===== config.mk =====
export PLATFORM = asap7
export DESIGN_NAME = netlist_bist_engine
export DESIGN_NICKNAME = d
export VERILOG_FILES = /design/src/rtl/netlist_bist_engine.sv
export SDC_FILE = /design/constraint.sdc
export NUM_CORES = 1
export LEC_CHECK = 0
export BUFFER_PORTS_ARGS = -buffer_cell BUFx2_ASAP7_75t_R
export CORE_MARGIN = 1.2
export CORE_UTILIZATION = 50
export CORNER = WC
export CTS_CLUSTER_DIAMETER = 25
export CTS_CLUSTER_SIZE = 24
export DETAILED_ROUTE_END_ITERATION = 8
export GPL_TIMING_DRIVEN = 0
export HOLD_SLACK_MARGIN = 10.0
export PLACE_DENSITY = 0.78
export SETUP_SLACK_MARGIN = 50.0
export SYNTH_ARGS = -nofsm -noshare
export SYNTH_HDL_FRONTEND = slang
export SYNTH_SLANG_ARGS = --single-unit

===== constraint.sdc =====
# times in ps, capacitances in fF
create_clock -name clk -period 410 [get_ports clk]
set_input_delay 0 -clock clk [delete_from_list [all_inputs] [get_ports clk]]
set_output_delay 0 -clock clk [all_outputs]
set_load 2 [all_outputs]

===== src/rtl/netlist_bist_engine.sv =====
// BIST engine for a combinational netlist: a 14-bit LFSR drives the inputs and
// an 8-bit MISR compacts the responses. The final signature is compared to a golden value.
module netlist_bist_engine #(
   parameter int              IN_W      = 14,
   parameter int              OUT_W     = 8,
   parameter int              PAT_CNT   = 1024,
   parameter logic [IN_W-1:0] LFSR_SEED = 14'h0001,
   parameter logic [OUT_W-1:0] MISR_SEED = 8'h00
) (
   input  logic             clk,
   input  logic             rst_n,
   input  logic             start,
   input  logic             abort,
   input  logic [OUT_W-1:0] golden_sig,
   output logic [IN_W-1:0]  dut_in,
   input  logic [OUT_W-1:0] dut_out,
   output logic             busy,
   output logic             done,
   output logic             pass,
   output logic [OUT_W-1:0] signature,
   output logic [14:0]      pat_idx
);

   // An all-zero seed would lock the LFSR up, so it is forced to 1.
   localparam logic [IN_W-1:0] SEED_EFF = (LFSR_SEED == '0) ? IN_W'(1) : LFSR_SEED;
   localparam logic [14:0]     LAST_IDX = 15'(PAT_CNT - 1);

   typedef enum logic [1:0] {IDLE, RUN, CHECK, DONE} state_t;

   state_t           state_q, state_d;
   logic [IN_W-1:0]  lfsr_q, lfsr_d;
   logic [OUT_W-1:0] misr_q, misr_d;
   logic [14:0]      idx_q, idx_d;
   logic             done_q, done_d;
   logic             pass_q, pass_d;

   logic [IN_W-1:0]  lfsr_step;
   logic [OUT_W-1:0] misr_step;

   assign lfsr_step = {lfsr_q[12:0], lfsr_q[13] ^ lfsr_q[4] ^ lfsr_q[2] ^ lfsr_q[0]};
   assign misr_step = {misr_q[6:0], 1'b0} ^ (misr_q[7] ? 8'h1D : 8'h00) ^ dut_out;

   always_comb begin
      state_d = state_q;
      lfsr_d  = lfsr_q;
      misr_d  = misr_q;
      idx_d   = idx_q;
      done_d  = done_q;
      pass_d  = pass_q;
      case (state_q)
         IDLE, DONE: begin
            if (abort) begin
               state_d = IDLE;
               done_d  = 1'b0;
               pass_d  = 1'b0;
            end else if (start) begin
               state_d = RUN;
               lfsr_d  = SEED_EFF;
               misr_d  = MISR_SEED;
               idx_d   = '0;
               done_d  = 1'b0;
               pass_d  = 1'b0;
            end
         end
         RUN: begin
            if (abort) begin
               // The partial signature is kept for debug.
               state_d = IDLE;
               lfsr_d  = '0;
            end else begin
               misr_d = misr_step;
               lfsr_d = lfsr_step;
               idx_d  = idx_q + 15'd1;
               if (idx_q == LAST_IDX) begin
                  state_d = CHECK;
                  lfsr_d  = '0;
               end
            end
         end
         CHECK: begin
            if (abort) begin
               state_d = IDLE;
               lfsr_d  = '0;
            end else begin
               pass_d  = (misr_q == golden_sig);
               done_d  = 1'b1;
               state_d = DONE;
            end
         end
         default: state_d = IDLE;
      endcase
   end

   always_ff @(posedge clk or negedge rst_n) begin
      if (!rst_n) begin
         state_q <= IDLE;
         lfsr_q  <= '0;
         misr_q  <= '0;
         idx_q   <= '0;
         done_q  <= 1'b0;
         pass_q  <= 1'b0;
      end else begin
         state_q <= state_d;
         lfsr_q  <= lfsr_d;
         misr_q  <= misr_d;
         idx_q   <= idx_d;
         done_q  <= done_d;
         pass_q  <= pass_d;
      end
   end

   // The LFSR is cleared whenever RUN is left, so it doubles as the pattern register.
   assign dut_in    = lfsr_q;
   assign signature = misr_q;
   assign pat_idx   = idx_q;
   assign done      = done_q;
   assign pass      = pass_q;
   assign busy      = (state_q == RUN) || (state_q == CHECK);

endmodule


==> run summary <==
synth unique cells - 33
GRT Total Usage - 0.08133
Core Footprint - 63.85 sq um
drt initial violations - 84
Post-synth ARST share - 1.000
vias - 2,763
DRT Pass-1 Iters - 4
maxcap violations - 0
Critical path buffers and inverters - 0
commonest cells after routing, fill and taps aside - BUFx2, INVx1, DFFASRHQNx1, TIEHIx1, XNOR2x2
Area contributors post-synth - DFFASRHQNx1, XNOR2x2, INVx1, OAI22x1, BUFx2
Mapped Cells - 233
Worst Path Arrival - 457 ps
# setup viols final - 0
Rows - 29
register area share after synthesis - 0.4609
DIE AREA - 112.6 sq um
Worst setup SP type - register
Crit. End Element - register
# fillers - 337
commonest non-fill, non-tap cell in the layout - BUFx2
Slowest-stage cell, CP - DFFASRHQNx1
Crit path required time - 469 ps
Rel. slew slack - 0.6783
detailed placement HPWL - 508.1 um
gpl congestion - 0.5399
Final #Nets - 410
pwr dens - 7724 mW/mm^2
most used cell, CP - OR5x1
critical path depth - 5
Critical Path Fanout Max - 2
port bufs - 58
pre-CTS worst setup slack - -15.84 ps
Max VDD drop - 2589 uV
DIE WIDTH - 10.61 um
routed wl M3 - 382 um
worst skew pair latency - 80 ps
slowest cell delay on critical path - 108 ps
worst slew pin tran - 103.0 ps
detail-routed via count per cell - 6.167
DRT M2 WL - 268 um
crit path time final - 398.7 ps
post-synthesis sequential element count - 41
Synth area leader - DFFASRHQNx1
Reg2Reg Depth - 5
setup ws final - 11.27 ps
Pleak - 546.7 nW
IO Count - 60
crit-path cells - OR5x1, OR3x1, OR5x1, XNOR2x1, AND2x4
CTS Buffer Depth - 2
share of layout cells above drive strength 1 - 0.4821
TritonCTS clock tree - built
Clock Pin Slew Worst Setup and Hold Paths - 56 ps
Mapped Avg Cell Area - 0.1447 sq um
drt drc - 0
Critical Path Source - pat_idx[8]$_DFFE_PN0P_
Reg-to-Reg End - pat_idx[14]$_DFFE_PN0P_
maximum number of pins on one net before global-route repair - 42
diode count - 0
worst r2r src - pat_idx[8]$_DFFE_PN0P_
grt total ovfl - 0
status - finished clean
WS Path Type - register to register
fin crit share - 0.9725
P&R area growth vs syn - 40.81%
synthesized area - 33.72 sq um
Fin. Hold Viols - 0
antenna-violating nets left - 0
Root Driver - BUFx2
RSZ-0062 raised after global routing - true
first-pass GRT wire length - 1182 um
H-tree levels - 2
Core Util, Final - 0.7438
vias in the first global route - 2,556
Worst R2R Setup Slack - 11 ps
Slew Viols, Final - 0
HP Class - input pin to register
WL per Instance - 1.672 um
Detailed Route WL - 749 um
CTS sink count - 41
Clock Skew - 8.601 ps
Crit path max-delay family - simple AND/OR/NAND/NOR gates
CP endpoint - pat_idx[14]$_DFFE_PN0P_
Num CTS Buffers - 5
Die Height - 10.61 um
Main synth FF type - DFFASRHQNx1
Syn. warnings - 1
worst hold stages - 5
Yosys top cell area share - 0.4609
Max Freq - 2.508 GHz
Initial Utilization - 0.5282
M4 wire length - 66 um
what timing repair did:
item,in CTS,in global routing
gates cloned,3,0
setup buffers,31,4
hold endpoints to repair,47,4
endpoints found under the setup margin,38,41
hold buffers,10,4
pin swaps,13,8
layer usage:
metal,part of all wire,GRT usage,vias up
M5,0.041,0.02170,0
M1,-,-,1040
M2,0.36,0.1755,1507
M3,0.51,0.1699,180
M4,0.088,0.02815,36
M7,0,0,-
M6,0,0,0
final cells by class:
| class | instances | area, sq um | area share |
|---|---|---|---|
| Buffer | 22 | 2.085 | 0.04391 |
| Clock buffer | 6 | 0.5686 | 0.01197 |
| Clock inverter | 1 | 0.07290 | 0.001535 |
| Inverter | 46 | 2.041 | 0.04298 |
| Multi-Input combinational cell | 123 | 14.99 | 0.3156 |
| Sequential cell | 41 | 15.54 | 0.3273 |
| Tap cell | 58 | 1.691 | 0.03562 |
| Tie cell | 41 | 1.793 | 0.03776 |
| Timing Repair Buffer | 110 | 8.704 | 0.1833 |
worst register-to-register path: stages, from the launching register on:
cell	delay [ps]
DFFASRHQNx1	108
OR5x1	84
OR3x1	53
OR5x1	79
XNOR2x1	25
AND2x4	30
power by group:
part | total, mW | switching (mW) | internal [mW] | leakage [nW]
sequential | 0.103 | 0.0159 | 0.0871 | 78.6
clock | 0.0479 | 0.0292 | 0.0187 | 10.0
combinational | 0.216 | 0.0925 | 0.123 | 458
flip-flops by register name (all words and copies together) (netlist names):
register and count:
pat_idx 15, dut_in 14, signature 8, state_q 2, done 1, pass 1
worst min path at each step:
stage                from                  endpoint  slack [ps]
2_1_floorplan       rst_n          done$_DFFE_PN0P_         -28
3_3_place_gp        rst_n    pat_idx[4]$_DFFE_PN0P_          68
3_5_place_dp        rst_n    pat_idx[2]$_DFFE_PN0P_          68
4_1_cts        dut_out[5]  signature[5]$_DFFE_PN0P_          10
5_1_grt             start    state_q[1]$_DFFE_PN0P_          12
6_report            start    state_q[1]$_DFFE_PN0P_          14
cell families (layout without fill, tap and decap cells):
logic type      count (synthesis)  in the layout  synth area share
buf+inv                        68            185            0.1085
simple gates                   55             55            0.1569
compound gates                 45             45            0.1634
flops                          41             41            0.4609
xor+xnor                       22             22            0.1051
fa+ha+maj                       1              1          0.003891
other cells                     1             41          0.001297
through the flow:
step,instances,hold WS [ps],power [mW],TNS (ps),area [sq um]
detailed placement,389,68.16,0.2831,-32.58,41.83
finish,448,13.52,0.3668,0,47.49
global placement,389,67.91,0.2809,-23.43,41.83
global route,448,11.60,0.3799,0,47.49
floorplan,273,-28.25,0.2465,-0.4172,35.91
CTS,440,10.08,0.3541,0,46.22
Yosys cell counts, types with 5 or more instances:
library cell / count
OAI22x1: 13
AND3x1: 9
OR2x2: 5
NAND2x1: 9
AO21x1: 9
XNOR2x2: 17
INVx1: 46
AO32x1: 9
DFFASRHQNx1: 41
OAI21x1: 5
BUFx2: 19
AND2x2: 6
OR3x1: 8
(Power assumes the default switching activity.)
